===== src/rtl/spi_reg_responder.sv =====
// SPI mode-0 register slave: header {rw, addr} followed by an auto-incrementing data burst,
// with all pads oversampled in the clk domain and a registered local read port.
module spi_reg_responder #(
  parameter int         ADDR_W    = 4,
  parameter logic [7:0] ID_BYTE   = 8'hA5,
  parameter logic [7:0] RESET_VAL = 8'h00
) (
  input  logic              clk,
  input  logic              reset,
  input  logic              spck,
  input  logic              ncs,
  input  logic              mosi,
  output logic              miso,
  input  logic [ADDR_W-1:0] host_addr,
  output logic [7:0]        host_rdata,
  output logic              wr_tick,
  output logic [ADDR_W-1:0] wr_addr,
  output logic [7:0]        wr_data,
  output logic              busy,
  output logic              frame_done
);

  localparam int DEPTH = 1 << ADDR_W;

  typedef enum logic [1:0] {IDLE, HDR, DATA} state_t;

  state_t            state;
  logic [1:0]        spck_sync;
  logic [1:0]        ncs_sync;
  logic [1:0]        mosi_sync;
  logic              spck_d;
  logic              ncs_d;
  logic [6:0]        rx_shreg;
  logic [7:0]        tx_shreg;
  logic [2:0]        bit_cnt;
  logic              byte_done;
  logic              rw;
  logic [ADDR_W-1:0] addr;
  logic              wr_pend;
  logic [7:0]        regfile [DEPTH];

  logic       spck_rise;
  logic       spck_fall;
  logic       ncs_fall;
  logic [7:0] rx_byte;

  // ncs synchroniser resets low so a frame already running at reset release never looks like a new start
  always_ff @(posedge clk or posedge reset) begin
    if (reset) begin
      spck_sync <= 2'b00;
      ncs_sync  <= 2'b00;
      mosi_sync <= 2'b00;
      spck_d    <= 1'b0;
      ncs_d     <= 1'b0;
    end else begin
      spck_sync <= {spck_sync[0], spck};
      ncs_sync  <= {ncs_sync[0], ncs};
      mosi_sync <= {mosi_sync[0], mosi};
      spck_d    <= spck_sync[1];
      ncs_d     <= ncs_sync[1];
    end
  end

  assign spck_rise = spck_sync[1] & ~spck_d;
  assign spck_fall = ~spck_sync[1] & spck_d;
  assign ncs_fall  = ncs_d & ~ncs_sync[1];
  assign rx_byte   = {rx_shreg, mosi_sync[1]};

  always_ff @(posedge clk or posedge reset) begin
    if (reset) begin
      state      <= IDLE;
      miso       <= 1'b0;
      busy       <= 1'b0;
      frame_done <= 1'b0;
      wr_tick    <= 1'b0;
      wr_pend    <= 1'b0;
      wr_addr    <= '0;
      wr_data    <= 8'h00;
      rx_shreg   <= 7'h00;
      tx_shreg   <= 8'h00;
      bit_cnt    <= 3'd0;
      byte_done  <= 1'b0;
      rw         <= 1'b0;
      addr       <= '0;
      for (int i = 0; i < DEPTH; i++) begin
        regfile[i] <= RESET_VAL;
      end
    end else begin
      wr_tick    <= wr_pend;
      wr_pend    <= 1'b0;
      frame_done <= 1'b0;
      if (ncs_sync[1]) begin
        if (state != IDLE) begin
          frame_done <= 1'b1;
        end
        state     <= IDLE;
        busy      <= 1'b0;
        miso      <= 1'b0;
        bit_cnt   <= 3'd0;
        byte_done <= 1'b0;
      end else begin
        case (state)
          IDLE: begin
            if (ncs_fall) begin
              state     <= HDR;
              busy      <= 1'b1;
              tx_shreg  <= ID_BYTE;
              miso      <= ID_BYTE[7];
              bit_cnt   <= 3'd0;
              byte_done <= 1'b0;
            end
          end
          HDR, DATA: begin
            if (spck_rise) begin
              rx_shreg <= rx_byte[6:0];
              bit_cnt  <= bit_cnt + 3'd1;
              if (bit_cnt == 3'd7) begin
                byte_done <= 1'b1;
                if (state == HDR) begin
                  rw    <= rx_byte[7];
                  addr  <= rx_byte[ADDR_W-1:0];
                  state <= DATA;
                end else if (!rw) begin
                  regfile[addr] <= rx_byte;
                  wr_addr       <= addr;
                  wr_data       <= rx_byte;
                  wr_pend       <= 1'b1;
                  addr          <= addr + 1'b1;
                end
              end
            end else if (spck_fall) begin
              // The falling edge after a completed byte starts the next outgoing byte
              if (byte_done) begin
                byte_done <= 1'b0;
                if (rw) begin
                  tx_shreg <= regfile[addr];
                  miso     <= regfile[addr][7];
                  addr     <= addr + 1'b1;
                end else begin
                  tx_shreg <= 8'h00;
                  miso     <= 1'b0;
                end
              end else begin
                tx_shreg <= {tx_shreg[6:0], 1'b0};
                miso     <= tx_shreg[6];
              end
            end
          end
          default: begin
            state <= IDLE;
            busy  <= 1'b0;
          end
        endcase
      end
    end
  end

  always_ff @(posedge clk or posedge reset) begin
    if (reset) begin
      host_rdata <= 8'h00;
    end else begin
      host_rdata <= regfile[host_addr];
    end
  end

endmodule

===== config.mk =====
export PLATFORM = ihp-sg13g2
export DESIGN_NAME = spi_reg_responder
export DESIGN_NICKNAME = d
export VERILOG_FILES = /design/src/rtl/spi_reg_responder.sv
export SDC_FILE = /design/constraint.sdc
export NUM_CORES = 1
export LEC_CHECK = 0
export ABC_AREA = 1
export BUFFER_PORTS_ARGS = -buffer_cell sg13g2_buf_2
export CELL_PAD_IN_SITES_DETAIL_PLACEMENT = 0
export CELL_PAD_IN_SITES_GLOBAL_PLACEMENT = 1
export CORE_UTILIZATION = 35
export CTS_BUF_LIST = sg13g2_buf_8 sg13g2_buf_16
export DETAILED_ROUTE_END_ITERATION = 16
export PLACE_DENSITY_LB_ADDON = 0.1
export REMOVE_ABC_BUFFERS = 1
export SLEW_MARGIN = 10
export SYNTH_ARGS = -nofsm -noshare
export SYNTH_HDL_FRONTEND = slang
export SYNTH_SLANG_ARGS = --single-unit

===== constraint.sdc =====
create_clock -name clk -period 5.1 [get_ports clk]
set_input_delay 1.02 -clock clk [delete_from_list [all_inputs] [get_ports clk]]
set_output_delay 1.02 -clock clk [all_outputs]
set_load 0.1 [all_outputs]

===== ihp-sg13g2_excerpts/config.mk =====
# Excerpt of ihp-sg13g2/config.mk
# The design's config.mk overrides what is set with ?=.
export DONT_USE_CELLS += \
sg13g2_lgcp_1 \
sg13g2_sighold \
sg13g2_slgcp_1 \
sg13g2_dfrbp_2
export CORE_MARGIN ?= 17.5
export PLACE_DENSITY ?= 0.65
export MIN_ROUTING_LAYER    ?= Metal2
export MAX_ROUTING_LAYER    ?= Metal5

===== ihp-sg13g2_excerpts/tech.lef =====
# Excerpt of ihp-sg13g2/lef/sg13g2_tech.lef
LAYER Metal1
  TYPE ROUTING ;
  DIRECTION HORIZONTAL ;
  PITCH 0.42 ;
  WIDTH 0.16 ;
END Metal1
LAYER Metal2
  TYPE ROUTING ;
  DIRECTION VERTICAL ;
  PITCH 0.48 ;
  WIDTH 0.20 ;
END Metal2
LAYER Metal3
  TYPE ROUTING ;
  DIRECTION HORIZONTAL ;
  PITCH 0.42 ;
  WIDTH 0.20 ;
END Metal3
LAYER Metal4
  TYPE ROUTING ;
  DIRECTION VERTICAL ;
  PITCH 0.48 ;
  WIDTH 0.20 ;
END Metal4
LAYER Metal5
  TYPE ROUTING ;
  DIRECTION HORIZONTAL ;
  PITCH 0.42 ;
  WIDTH 0.20 ;
END Metal5
# Excerpt of ihp-sg13g2/lef/sg13g2_stdcell.lef
SITE CoreSite
  CLASS CORE ;
  SIZE 0.48 BY 3.78 ;
END CoreSite

===== ihp-sg13g2_excerpts/setRC.tcl =====
# Excerpt of ihp-sg13g2/setRC.tcl
# kohm/um and pF/um, for estimates until the routed wires are extracted.
set_layer_rc -layer Metal2 -resistance 2.53519E-03 -capacitance 1.69121E-04
set_layer_rc -layer Metal3 -resistance 1.54329E-03 -capacitance 1.82832E-04
set_layer_rc -layer Metal4 -resistance 6.31424E-04 -capacitance 1.66454E-04
set_layer_rc -layer Metal5 -resistance 6.84051E-04 -capacitance 8.57431E-05
set_wire_rc -signal -resistance 2.07259E-03 -capacitance 1.73072E-04
set_wire_rc -clock -resistance 2.48603E-03 -capacitance 1.44812E-04

===== ihp-sg13g2_excerpts/cells.lib =====
/* An excerpt, not the whole library; the values are those that the flow read. Cells: for some kinds
   of gate, the type with the most instances after synthesis of run 1. Some cells of the worst setup
   path after synthesis of run 1 are included. Some of that path's arcs have their delay table, with
   only the index points near the path's slews and loads. Where several tables fit an arc's edges,
   the slowest sets its delay; tables that set no delay on this path are left out. Further tables
   are examples, with their first few index points only. Everything else is left out. */
/* ihp-sg13g2/lib/sg13g2_stdcell_typ_1p20V_25C.lib */
library (sg13g2_stdcell_typ_1p20V_25C) {
  delay_model : table_lookup;
  capacitive_load_unit (1,pf);
  leakage_power_unit : "1pW";
  time_unit : "1ns";
  voltage_unit : "1V";
  nom_temperature : 25;
  nom_voltage : 1.2;
  operating_conditions (sg13g2_stdcell_typ_1p20V_25C) {
    process : 1;
    temperature : 25;
    voltage : 1.2;
  }
  lu_table_template (TIMING_DELAY_7x7ds1) {
    variable_1 : input_net_transition;
    variable_2 : total_output_net_capacitance;
  }
  power_lut_template (passive_POWER_7x1ds1) {
    variable_1 : input_transition_time;
  }
  cell (sg13g2_a21oi_1) {
    area : 9.072;
    pin (Y) {
      direction : "output";
      function : "!((A1*A2)+B1)";
      timing () {
        related_pin : "A1";
        timing_sense : negative_unate;
        timing_type : combinational;
        cell_fall (TIMING_DELAY_7x7ds1) {
          index_1 ("0.0966, 0.174, 0.3294");
          index_2 ("0.001, 0.0234");
          values ( \
            "0.0686326, 0.176287", \
            "0.0868663, 0.213236", \
            "0.112125, 0.271752" \
          );
        }
      }
    }
    pin (A1) {
      direction : "input";
      capacitance : 0.00301392;
    }
    pin (A2) {
      direction : "input";
      capacitance : 0.00304949;
    }
    pin (B1) {
      direction : "input";
      capacitance : 0.00287829;
    }
  }
  cell (sg13g2_a22oi_1) {
    area : 10.8486;
    pin (Y) {
      direction : "output";
      function : "!((A1*A2)+(B1*B2))";
      timing () {
        related_pin : "A2";
        timing_sense : negative_unate;
        timing_type : combinational;
        when : "(A1 * B1)";
        cell_rise (TIMING_DELAY_7x7ds1) {
          index_1 ("0.0186, 0.0966");
          index_2 ("0.001, 0.0234, 0.039");
          values ( \
            "0.0613914, 0.19217, 0.281642", \
            "0.0914372, 0.225951, 0.315976" \
          );
        }
      }
    }
    pin (A1) {
      direction : "input";
      capacitance : 0.00310361;
    }
    pin (A2) {
      direction : "input";
      capacitance : 0.00309569;
    }
    pin (B1) {
      direction : "input";
      capacitance : 0.00303787;
    }
    pin (B2) {
      direction : "input";
      capacitance : 0.00301539;
    }
  }
  cell (sg13g2_buf_1) {
    area : 7.2576;
    pin (X) {
      direction : "output";
      function : "A";
      timing () {
        related_pin : "A";
        timing_sense : positive_unate;
        timing_type : combinational;
        cell_rise (TIMING_DELAY_7x7ds1) {
          index_1 ("0.0186, 0.0966, 0.174, 0.3294");
          index_2 ("0.001, 0.0234, 0.039, 0.0648");
          values ( \
            "0.0497009, 0.115315, 0.158891, 0.230819", \
            "0.0829743, 0.149228, 0.192875, 0.26469", \
            "0.103788, 0.170779, 0.214343, 0.286279", \
            "0.132908, 0.202704, 0.246186, 0.317797" \
          );
        }
      }
    }
    pin (A) {
      direction : "input";
      capacitance : 0.00226339;
    }
  }
  cell (sg13g2_dfrbpq_1) {
    area : 48.9888;
    cell_leakage_power : 510.516;
    pin (Q) {
      direction : "output";
      function : "IQ";
    }
    pin (CLK) {
      direction : "input";
      capacitance : 0.00276968;
      internal_power () {
        rise_power (passive_POWER_7x1ds1) {
          index_1 ("0.0186, 0.0966, 0.174");
          values ( \
            "0.0110468, 0.0106605, 0.0106869" \
          );
        }
      }
    }
    pin (D) {
      direction : "input";
      capacitance : 0.00141962;
    }
    pin (RESET_B) {
      direction : "input";
      capacitance : 0.00508666;
    }
    ff (IQ,IQN) {
      clear : "RESET_B'";
      clocked_on : "CLK";
      next_state : "D";
    }
  }
  cell (sg13g2_nand2_1) {
    area : 7.2576;
    cell_leakage_power : 81.2456;
    pin (Y) {
      direction : "output";
      function : "!(A*B)";
    }
    pin (A) {
      direction : "input";
      capacitance : 0.00288593;
    }
    pin (B) {
      direction : "input";
      capacitance : 0.00297812;
    }
  }
  cell (sg13g2_nand3_1) {
    area : 9.072;
    pin (Y) {
      direction : "output";
      function : "!(A*B*C)";
      timing () {
        related_pin : "B";
        timing_sense : negative_unate;
        timing_type : combinational;
        cell_fall (TIMING_DELAY_7x7ds1) {
          index_1 ("0.0186, 0.0966");
          index_2 ("0.001, 0.0234, 0.039");
          values ( \
            "0.0533148, 0.188643, 0.281644", \
            "0.0793009, 0.223065, 0.316535" \
          );
        }
      }
    }
    pin (A) {
      direction : "input";
      capacitance : 0.00287977;
    }
    pin (B) {
      direction : "input";
      capacitance : 0.00300949;
    }
    pin (C) {
      direction : "input";
      capacitance : 0.00297917;
    }
  }
  cell (sg13g2_o21ai_1) {
    area : 9.072;
    cell_leakage_power : 126.64;
    pin (Y) {
      direction : "output";
      function : "!((A1+A2)*B1)";
      timing () {
        related_pin : "B1";
        timing_sense : negative_unate;
        timing_type : combinational;
        when : "(!A1 * A2)";
        cell_rise (TIMING_DELAY_7x7ds1) {
          index_1 ("0.0186, 0.0966");
          index_2 ("0.001, 0.0234, 0.039");
          values ( \
            "0.0262113, 0.103863, 0.156151", \
            "0.049992, 0.147256, 0.200681" \
          );
        }
      }
    }
    pin (A1) {
      direction : "input";
      capacitance : 0.00337155;
    }
    pin (A2) {
      direction : "input";
      capacitance : 0.0033406;
    }
    pin (B1) {
      direction : "input";
      capacitance : 0.00320963;
    }
  }
}

# [Word-level counts from Yosys, hierarchy flattened]
# Cells that the tools add are included.
# W data, S select, Z words.
[classes] n_addsub=2 order_cmp=3 n_eq_ne=17 mux=55 bitwise=10 n_reduce_logical=19
[op_table] cell="$bwmux W128" n=1
[op_table] cell="$bmux W8 S4" n=2
[op_table] cell="$mux W8" n=5
[op_table] cell="$mux W7" n=5
[op_table] cell="$demux W8 S4" n=1
[op_table] cell="$mux W4" n=7
[op_table] cell="$mux W1" n=20
[op_table] cell="$ne A3 B3 Y1 const B" n=6
[op_table] cell="$pmux W7 S2" n=1
[op_table] cell="$reduce_and A4 Y1" n=3
[op_table] cell="$ge A5 B5 Y1 const B" n=2
[op_table] cell="$mux W2" n=5
[op_table] cell="$not A4 Y5" n=2
[op_table] cell="$reduce_and A5 Y1" n=2
[op_table] cell="$reduce_bool A2 Y1" n=5
[op_table] cell="$mux W3" n=3
[op_table] cell="$ne A2 B2 Y1 const B" n=4
[op_table] cell="$ne A4 B4 Y1 const B" n=2
[op_table] cell="$reduce_and A7 Y1" n=1
[op_table] cell="$pmux W1 S2" n=3
[op_table] cell="$pmux W3 S2" n=1
[op_table] cell="$reduce_and A3 Y1" n=2
[op_table] cell="$reduce_and A6 Y1" n=1
[op_table] cell="$lt A5 B1 Y1 const B" n=1
[op_table] cell="other kinds (15)" n=21
[totals] regBits=186 in_bits=9 out_inout_bits=24 elab_cells=142

# [Logic depth before layout (Yosys ltp)]
# Gate-level depths: netlist of run 1.
[depth] depth_word=10 depth_mapped=14 ltp_nobuf=12

# [Worst setup path after synthesis of run 1]
# Ideal clock, no wire load.
[synth_timing] kind="input-to-reg" start="in host_addr[2]" end="reg host_rdata[7]" setup_time_ps=128 arrival_ps=1713 required_ps=4972 path_slack_ps=3259 cell_stages=7 n_path_buf=3 cell_sequence="buf_1 > buf_1 > buf_1 > a21oi_1 > o21ai_1 > nand3_1 > a22oi_1"
[synth_between] elab_chain_cells=4
[synth_lines] item="start: declaration" line_no="14" text="input logic [ADDR_W-1:0] host_addr,"
[synth_lines] item="$not A4 Y5 (not written as such)" line_no="162" text="host_rdata <= regfile[host_addr];"
[synth_lines] item="$bmux W8 S4" line_no="162"
[synth_lines] item="$mux W8 (not written as such) (2 in series)" line_no="162"
[synth_lines] item="end signal: assignment" line_no="162"
[synth_lines] item="end: declaration" line_no="15" text="output logic [7:0] host_rdata,"
# Every way passes these cells. The select of a mux whose other input is x is not followed.
# A chain may end at the register's enable or synchronous reset.

# [Use of the excerpt's cells after synthesis of run 1]
[synth_cell_usage] cell="nand2_1" n=338 total_area_um2=2453.1
[synth_cell_usage] cell="o21ai_1" n=208 total_area_um2=1887.0
[synth_cell_usage] cell="dfrbpq_1" n=186 total_area_um2=9111.9
[synth_cell_usage] cell="nand3_1" n=111 total_area_um2=1007.0
[synth_cell_usage] cell="a21oi_1" n=58 total_area_um2=526.2
[synth_cell_usage] cell="buf_1" n=56 total_area_um2=406.4
[synth_cell_usage] cell="a22oi_1" n=12 total_area_um2=130.2
[synth_cell_usage] cell="types not in the excerpt (16)" n=275 total_area_um2=2161.0
[synth_cell_usage] cell="total" n=1244 total_area_um2=17682.7

# [Cell delays on the worst setup path before layout of run 1]
# Ideal clock, no wire load.
[synth_launch] kind="input-to-reg" port_arrival_ns=1.0200
[synth_path_arcs] cell="buf_1" pins="A to X" edges="rise to rise" in_slew_ns=0.0000 load_pF=0.0121 arc_delay_ns=0.0742
[synth_path_arcs] cell="buf_1" pins="A to X" edges="rise to rise" in_slew_ns=0.0584 load_pF=0.0266 arc_delay_ns=0.1416
[synth_path_arcs] cell="buf_1" pins="A to X" edges="rise to rise" in_slew_ns=0.1168 load_pF=0.0313 arc_delay_ns=0.1768
[synth_path_arcs] cell="a21oi_1" pins="A1 to Y" edges="rise to fall" in_slew_ns=0.1358 load_pF=0.0031 arc_delay_ns=0.0890
[synth_path_arcs] cell="o21ai_1" pins="B1 to Y" edges="fall to rise" in_slew_ns=0.0592 load_pF=0.0031 arc_delay_ns=0.0469
[synth_path_arcs] cell="nand3_1" pins="B to Y" edges="rise to fall" in_slew_ns=0.0744 load_pF=0.0030 arc_delay_ns=0.0848
[synth_path_arcs] cell="a22oi_1" pins="A2 to Y" edges="fall to rise" in_slew_ns=0.0592 load_pF=0.0014 arc_delay_ns=0.0795
[synth_capture] arrival_ns=1.7127 required_ns=4.9718 path_slack_ns=3.2591

==> results of run 1 <==
## synthesized netlist by cell type
cell,instances
and2_1,4
a21oi_1,58
o21ai_1,208
nand2_1,338
nor2b_1,6
buf_1,56
a22oi_1,12
xnor2_1,1
nand2_2,13
inv_4,1
nand3_1,111
dfrbpq_1,186
inv_2,1
buf_2,7
a221oi_1,1
nand2b_1,30
inv_1,87
nor2_1,92
nand4_1,3
nand3b_1,3
nor3_1,4
nor2_2,6
buf_4,16
## power by group through the flow
| stage | clock (uW) | sequential, uW | combinational [uW] |
|---|---|---|---|
| finish | 1430 | 2040 | 329 |
| global route | 1510 | 2040 | 362 |
| CTS | 1440 | 2040 | 332 |
| detailed placement | 0 | 2060 | 330 |
| global placement | 0 | 2060 | 333 |
| floorplan | 0 | 2110 | 132 |
## cell families after synthesis
kind of cell           count (synthesis)  synth area share, %
AND/OR/NAND/NOR                      610                 27.2
buffers and inverters                168                 6.75
AO/OA/AOI/OAI                        279                 14.5
flip-flops                           186                 51.5
XOR/XNOR                               1               0.0821
## sequential cells by signal, summed over array words and instances, names as in the netlist
name / flops
regfile: 128
host_rdata: 8
wr_data: 8
rx_shreg: 7
tx_shreg: 7
addr: 4
wr_addr: 4
bit_cnt: 3
mosi_sync: 2
ncs_sync: 2
spck_sync: 2
state: 2
busy: 1
byte_done: 1
frame_done: 1
miso: 1
ncs_d: 1
rw: 1
spck_d: 1
wr_pend: 1
wr_tick: 1
## layout make-up
class / instances / area [sq um] / share of cell area (%)
timing repair buffer: 173 / 1310 / 6.62
inverter: 89 / 492 / 2.48
multi-input combinational: 890 / 7380 / 37.2
clock buffer: 49 / 1500 / 7.58
clock inverter: 6 / 32.7 / 0.165
sequential: 186 / 9110 / 45.9
## per-stage QoR
stage	instances	total power, uW	hold WS, ps	area [sq um]
finish	1393	3790	192	19800
global route	1393	3910	197	19800
CTS	1393	3810	193	19800
detailed placement	1338	2390	186	18300
global placement	1338	2390	185	18300
floorplan	1165	2240	184	17000
## worst max path at each step
stage | to | slack [ps]
detailed placement | regfile[5] | 2620
floorplan | addr[0] | 720
global route | regfile[5] | 2860
finish | regfile[5] | 3020
global placement | regfile[61] | 2650
CTS | regfile[5] | 3010
## worst register-to-register path, stage by stage, from the launching register on
cell      delay, ps
dfrbpq_1        180
buf_1           180
buf_1           220
nand2_1         380
inv_1           330
nand2_2         110
buf_1           160
buf_1           190
o21ai_1         110
## per-layer routing
metal   share of wire [%]  track usage, %  routed length [um]
Metal5              0.014               0                   6
Metal4                1.7               0                 739
Metal3                 48            14.9               21100
Metal2                 50            19.9               22100
==> out/results.txt, run 1 <==
Final Cycle Share = 40.8%
PnR worst setup slack = 3020 ps
pre-CTS WS = 2620 ps
Via-to-Cell Ratio = 6.27
most frequent cells in the layout = nand2_1, o21ai_1, dfrbpq_1, buf_1, nand3_1
#FFs+latches synth = 186
R2R Setup Slk = 3100 ps
post-CTS sizing = 0
worst path arrival time = 2270 ps
leak pwr = 1.95 uW
Hold Path Sink = ncs_sync[1]
largest cells by area after synthesis = dfrbpq_1, nand2_1, o21ai_1
Final Slew Violations = 0
max-fanout violation count = 1
ANT cells = 0
outcome = finished, violations left
initial core utilization = 35.4%
startpoint types = primary input
sequential fraction of the synthesis area = 51.5%
PwrDens = 191 nW/um^2
Worst-Margin Slew = 389 ps
switching power of the nets = 767 uW
first-pass detailed-route iteration total = 4
GR Overflow Total = 0
Rel. slew slack = 84.5%
Clock Sinks = 186
Root Buffer = buf_8
Critical Path Source = reset
TritonCTS clock tree = built
Peak supply drop = 11.6 mV
DR WL/cell = 31.6 um
tap cells = 0
post-CTS setup buffer count = 0
synthesized cell area = 17,700 sq um
row count = 59
post-route ant nets = 0
post-synthesis cell type count = 23
clock latency on the worst-skew pair = 380 ps
TritonCTS buffer count = 49
die area = 67,500 sq um
most used cell, CP = buf_1
H-tree depth = 5
Critical Path Fanout Max = 8
Worst setup EP type = asynchronous set/reset pin
final core occ = 39.7%
IO Port Bufs = 32
WL final = 44,000 um
hold_buf cts = 0
fmax = 481 MHz
RSZ-0062 raised after global routing = no
critical path's largest stage delay = 270 ps
Crit Path Category = primary input to asynchronous set/reset pin
min Tclk post-route = 2080 ps
Combinational Power Share = 8.7%
post-synth top area share = 51.5%
final hold vios = 0
initial antenna violation count = 0
clock slew at reported path FFs = 30 ps
commonest non-fill, non-tap cell in the layout = nand2_1
Nets = 1,398
YS warnings = 1
family with the most delay on the worst path = buffers and inverters
Mapped Cells = 1,244
GRT Resource Usage Total = 8.59%
Synth Area per Inst = 14.2 sq um
setup violators final = 0
top-level port count = 33
Fin Setup TNS = 0 ps
HP Start = ncs_sync[0]
Max clock buf depth = 3
Clock power frac = 37.6%
RR Endpoint = regfile[99]
reg2reg start = addr[0]
initial drt markers = 401
Critical-path top delay cell = buf_1
violated checks = max-fanout violations
crit path cell chain = buf_2 -> inv_1 -> buf_1 -> buf_1 -> buf_1 -> buf_1 -> buf_1
switching power share of the total = 20.2%
Internal Power = 3020 uW
Seq pwr share = 53.8%
Die W = 260 um
via count = 8,728
max cap viols = 0
R2R cell count = 8
first-pass GRT wire length = 66,000 um
maximum number of pins on one net before global-route repair = 17
Layout Skew = 7.29 ps
WP depth = 7
vias in the first global route = 9,125
Fill cells = 3,252
leading area contributor after synthesis = dfrbpq_1
core area = 50,000 sq um
Area Growth Syn to Fin = 12.1%
Critical Path RT = 5290 ps
Buf/Inv on CP = 7
hold path cells = 0
DRC Markers = 0
share of post-route cells with drive strength above 1 = 7.32%
GP Congestion = 0.462
die height = 260 um
Detailed Place HPWL = 32,900 um
Hold Crit Class = register to register
Power figures use the tool's default switching activity.
==> inputs of run 2 (changes only) <==
- clock period: 5.1 -> 1.8 ns (I/O delays scaled with it)
==> run 2 against run 1 <==
The flow still finishes with violations (max-fanout violations). Sequential share of layout area is 1.2 points lower. Clock-buffer cell count stayed put. Wire length is 0.35% lower. Critical path type is now register to register. Largest power group unchanged.
==> out/results.txt, run 2 (same netlist as run 1, synthesis figures left out) <==
outcome = finished, violations left
violated checks = max-fanout violations
GR Overflow Total = 0
RSZ-0062 raised after global routing = no
Layout Skew = 22.5 ps
Worst setup EP type = register
initial core utilization = 35.4%
Max clock buf depth = 3
DR WL/cell = 30.5 um
ANT cells = 0
HP Start = ncs
row count = 59
Hold Path Sink = ncs_sync[0]
Via-to-Cell Ratio = 6.13
Hold Crit Class = primary input to register
die area = 67,500 sq um
switching power of the nets = 2180 uW
max reg flops = 128
Seq pwr share = 53.6%
setup violators final = 0
Fin Setup TNS = 0 ps
PwrDens = 530 nW/um^2
commonest non-fill, non-tap cell in the layout = nand2_1
Fill cells = 3,254
R2R Setup Slk = 180 ps
max-fanout violation count = 1
crit path cell chain = inv_1 -> nor2_1 -> buf_2 -> buf_1 -> nand2_1 -> o21ai_1 -> nor2_1 -> nor2_1 -> nor2_1 -> nand2_1 -> nand2_1 -> a21oi_1
reg2reg start = addr[0]
min Tclk post-route = 1620 ps
vias in the first global route = 9,100
Crit Path Category = register to register
Die W = 260 um
Buf/Inv on CP = 3
Final Slew Violations = 0
hold path cells = 1
TritonCTS buffer count = 49
switching power share of the total = 20.2%
Clock power frac = 37.3%
family with the most delay on the worst path = simple AND/OR/NAND/NOR gates
pre-CTS WS = 133 ps
worst path arrival time = 1870 ps
DRC Markers = 0
Internal Power = 8620 uW
Root Buffer = buf_8
die height = 260 um
Final Cycle Share = 89.8%
DP Cell Count = 1,378
max cap viols = 0
Post-Layout Cell Count = 1,438
Detailed Place HPWL = 33,200 um
Critical-path top delay cell = dfrbpq_1
initial drt markers = 445
Combinational Power Share = 9.1%
Clock Sinks = 186
first-pass detailed-route iteration total = 4
Largest Register = regfile
GP Congestion = 0.460
share of post-route cells with drive strength above 1 = 10.1%
RR Endpoint = tx_shreg[2]
post-route ant nets = 0
initial antenna violation count = 0
core area = 50,000 sq um
WL final = 43,800 um
final hold vios = 0
critical path's largest stage delay = 310 ps
via count = 8,810
Critical Path Fanout Max = 8
tap cells = 0
PnR worst setup slack = 184 ps
clock latency on the worst-skew pair = 390 ps
first-pass GRT wire length = 66,300 um
H-tree depth = 5
fmax = 619 MHz
TritonCTS clock tree = built
startpoint types = register
clock slew at reported path FFs = 30 ps
leak pwr = 1.92 uW
Rel. slew slack = 86.2%
GRT Resource Usage Total = 8.61%
most frequent cells in the layout = nand2_1, o21ai_1, dfrbpq_1, buf_1, nand3_1
Worst-Margin Slew = 346 ps
Critical Path RT = 2060 ps
IO Port Bufs = 32
maximum number of pins on one net before global-route repair = 17
largest registers = regfile: 128 flops, host_rdata: 8 flops, wr_data: 8 flops
top-level port count = 33
Nets = 1,443
Area Growth Syn to Fin = 15.3%
Peak supply drop = 9.82 mV
R2R cell count = 12
most used cell, CP = nor2_1
## run 2: power by group through the flow
stage                     Sequential [uW]  Clock [uW]  Combinational [uW]
final                                5790        4030                 977
after global routing                 5800        4280                1080
after CTS                            5790        4090                 987
after detailed placement             5840           0                 984
after global placement               5840           0                 997
after floorplan                      5980           0                 372
## run 2: what timing repair did
| action | 4_1_cts | 5_1_grt |
|---|---|---|
| hold buffers | 0 | 0 |
| setup buffers | 0 | 5 |
| endpoints found under the setup margin | 0 | 29 |
| resized for setup | 0 | 1 |
## run 2: worst max path at each step
stage                   from           to  slack [ps]  cells after the start
finish               addr[0]  tx_shreg[2]         180                     12
global route         addr[0]  tx_shreg[0]         0.4                     12
CTS                 state[0]  regfile[90]         130                      9
detailed placement  state[0]  regfile[90]         130                      9
global placement    state[0]  regfile[90]         210                     10
floorplan              reset      addr[0]       -1920                      1
## run 2: per-stage QoR
| stage | hold slack (ps) | power (uW) | cell area, sq um | utilization, % |
|---|---|---|---|---|
| 2_1_floorplan | 184 | 6360 | 17000 | - |
| 3_3_place_gp | 185 | 6840 | 18800 | 37.6 |
| 3_5_place_dp | 184 | 6830 | 18800 | 37.6 |
| 4_1_cts | 29.2 | 10900 | 20300 | 40.6 |
| 5_1_grt | 4.57 | 11200 | 20400 | 40.8 |
| 6_report | 69.0 | 10800 | 20400 | 40.8 |
## run 2: layer usage
layer	vias to the layer above	wire (um)	share of wire (%)	global-route usage, %
Metal4	0	793	1.8	0
Metal1	4601	-	-	-
Metal5	-	0	0	0
Metal2	4096	21400	49	19.5
Metal3	113	21600	49	15.3
## run 2: layout make-up
class                           count  area, sq um  share of cell area (%)
Timing Repair Buffer              218         1870                    9.16
Multi-Input combinational cell    890         7380                    36.2
Clock inverter                      6         32.7                   0.160
Clock buffer                       49         1500                    7.38
Inverter                           89          492                    2.41
Sequential cell                   186         9110                    44.7
==> inputs of run 3 (changes only) <==
- PLACE_DENSITY_LB_ADDON: 0.1 -> 0.12
==> run 3 against run 2 <==
The run still ends with max-fanout violations unresolved. Clock power about the same. Critical path depth decreased by 2. Combinational power increased by 1%. Utilization down 0.17 points. Sequential power is essentially flat. Sequential cell count unchanged. Global-route usage barely moved. Register-to-register slack better by 60 ps. Largest cell class unchanged. Highest routed layer unchanged.
==> out/results.txt, run 3 (same netlist as run 1, synthesis figures left out) <==
outcome = finished, violations left
DR WL/cell = 30.7 um
Crit Path Category = register to register
PwrDens = 532 nW/um^2
DRC Markers = 0
initial drt markers = 412
die height = 260 um
DP Cell Count = 1,373
worst hold slack = 71.3 ps
via count = 8,897
maximum number of pins on one net before global-route repair = 17
Rel. slew slack = 86.0%
final core occ = 40.6%
register area = 9110 sq um
Max clock buf depth = 3
violated checks = max-fanout violations
Largest Register = regfile
startpoint types = register
Final Cycle Share = 86.5%
RSZ-0062 raised after global routing = no
Critical Path RT = 2040 ps
RR Endpoint = regfile[6]
GR Overflow Total = 0
Final Slew Violations = 0
min Tclk post-route = 1560 ps
Root Buffer = buf_8
Fill cells = 3,221
die area = 67,500 sq um
initial antenna violation count = 0
Peak supply drop = 12.8 mV
vias in the first global route = 9,149
IO Port Bufs = 32
HP Start = mosi
TritonCTS buffer count = 49
fmax = 642 MHz
Combinational Power Share = 9.1%
Post-Layout Cell Count = 1,430
max reg flops = 128
Hold Path Sink = mosi_sync[0]
Detailed Place HPWL = 33,200 um
share of post-route cells with drive strength above 1 = 9.93%
initial core utilization = 35.4%
reg2reg start = state[0]
switching power share of the total = 20.1%
commonest non-fill, non-tap cell in the layout = nand2_1
worst path arrival time = 1800 ps
post-route ant nets = 0
leak pwr = 1.93 uW
ANT cells = 0
row count = 59
Critical Path Fanout Max = 7
final hold vios = 0
Nets = 1,435
GP Congestion = 0.456
WL final = 43,800 um
Die W = 260 um
Area Growth Syn to Fin = 14.8%
tap cells = 0
Clock power frac = 37.4%
Clock Sinks = 186
clock latency on the worst-skew pair = 380 ps
H-tree depth = 5
switching power of the nets = 2180 uW
max-fanout violation count = 1
GRT Resource Usage Total = 8.57%
multi-input logic area = 7380 sq um
Seq pwr share = 53.5%
most frequent cells in the layout = nand2_1, o21ai_1, dfrbpq_1, buf_1, nand3_1
Via-to-Cell Ratio = 6.22
largest registers = regfile: 128 flops, host_rdata: 8 flops, wr_data: 8 flops
Worst setup EP type = register
Hold Crit Class = primary input to register
top-level port count = 33
Worst-Margin Slew = 351 ps
setup violators final = 0
clock slew at reported path FFs = 30 ps
first-pass detailed-route iteration total = 4
post-CTS sizing = 0
Internal Power = 8620 uW
Layout Skew = 7.59 ps
R2R Setup Slk = 240 ps
R2R cell count = 10
TritonCTS clock tree = built
hold path cells = 1
max cap viols = 0
first-pass GRT wire length = 65,600 um
core area = 50,000 sq um
-- run 3: cell types whose count changed in the layout (fill, tap and decap cells not counted), sizes merged --
cell  delta
buf      -8
-- run 3: worst max-delay path: stages, from the launching register on --
cell      delay (ps)
dfrbpq_1         230
xnor2_1          180
nor2_2            90
inv_2             70
nor2_2            90
nand2_2           90
buf_4            100
inv_4             40
nand3_1          230
buf_1            210
o21ai_1          100
-- run 3: area by class of cell --
class / count / share of cell area [%]
Inverter: 89 / 2.42
Sequential cell: 186 / 44.9
Multi-Input combinational cell: 890 / 36.3
Timing Repair Buffer: 210 / 8.78
Clock buffer: 49 / 7.41
Clock inverter: 6 / 0.161
-- run 3: metal layers --
metal   global-route usage (%)  vias up  wire length [um]
Metal5                       0        -                 0
Metal2                    19.8     4194             21700
Metal4                  0.0829        0               965
Metal1                       -     4566                 -
Metal3                    14.8      137             21100
-- run 3: worst max path at each step --
stage	start	to	slack (ps)	cells after the start
4_1_cts	state[0]	wr_data[2]	120	10
2_1_floorplan	reset	addr[0]	-1920	1
5_1_grt	state[0]	regfile[4]	50	11
3_5_place_dp	state[0]	wr_data[2]	120	10
3_3_place_gp	state[0]	wr_addr[0]	190	11
6_report	state[0]	regfile[6]	240	10
-- run 3: per-stage QoR --
step / setup TNS (ps) / power [uW] / cell area [sq um] / worst slack [ps]
final: 0 / 10800 / 20300 / 243
after global routing: 0 / 11100 / 20300 / 47.3
after CTS: 0 / 10900 / 20300 / 117
after detailed placement: 0 / 6820 / 18700 / 122
after global placement: 0 / 6830 / 18700 / 192
after floorplan: -380050 / 6360 / 17000 / -1920
-- run 3: power groups by stage --
stage               combinational (uW)  sequential [uW]  clock, uW
floorplan                          372             5980          0
global placement                   999             5830          0
detailed placement                 991             5830          0
CTS                                994             5780       4090
global route                      1090             5790       4270
finish                             987             5780       4040
-- run 3: what timing repair did --
action,4_1_cts,5_1_grt
hold buffers,0,0
setup buffers,0,2
setup endpoints to repair,0,7
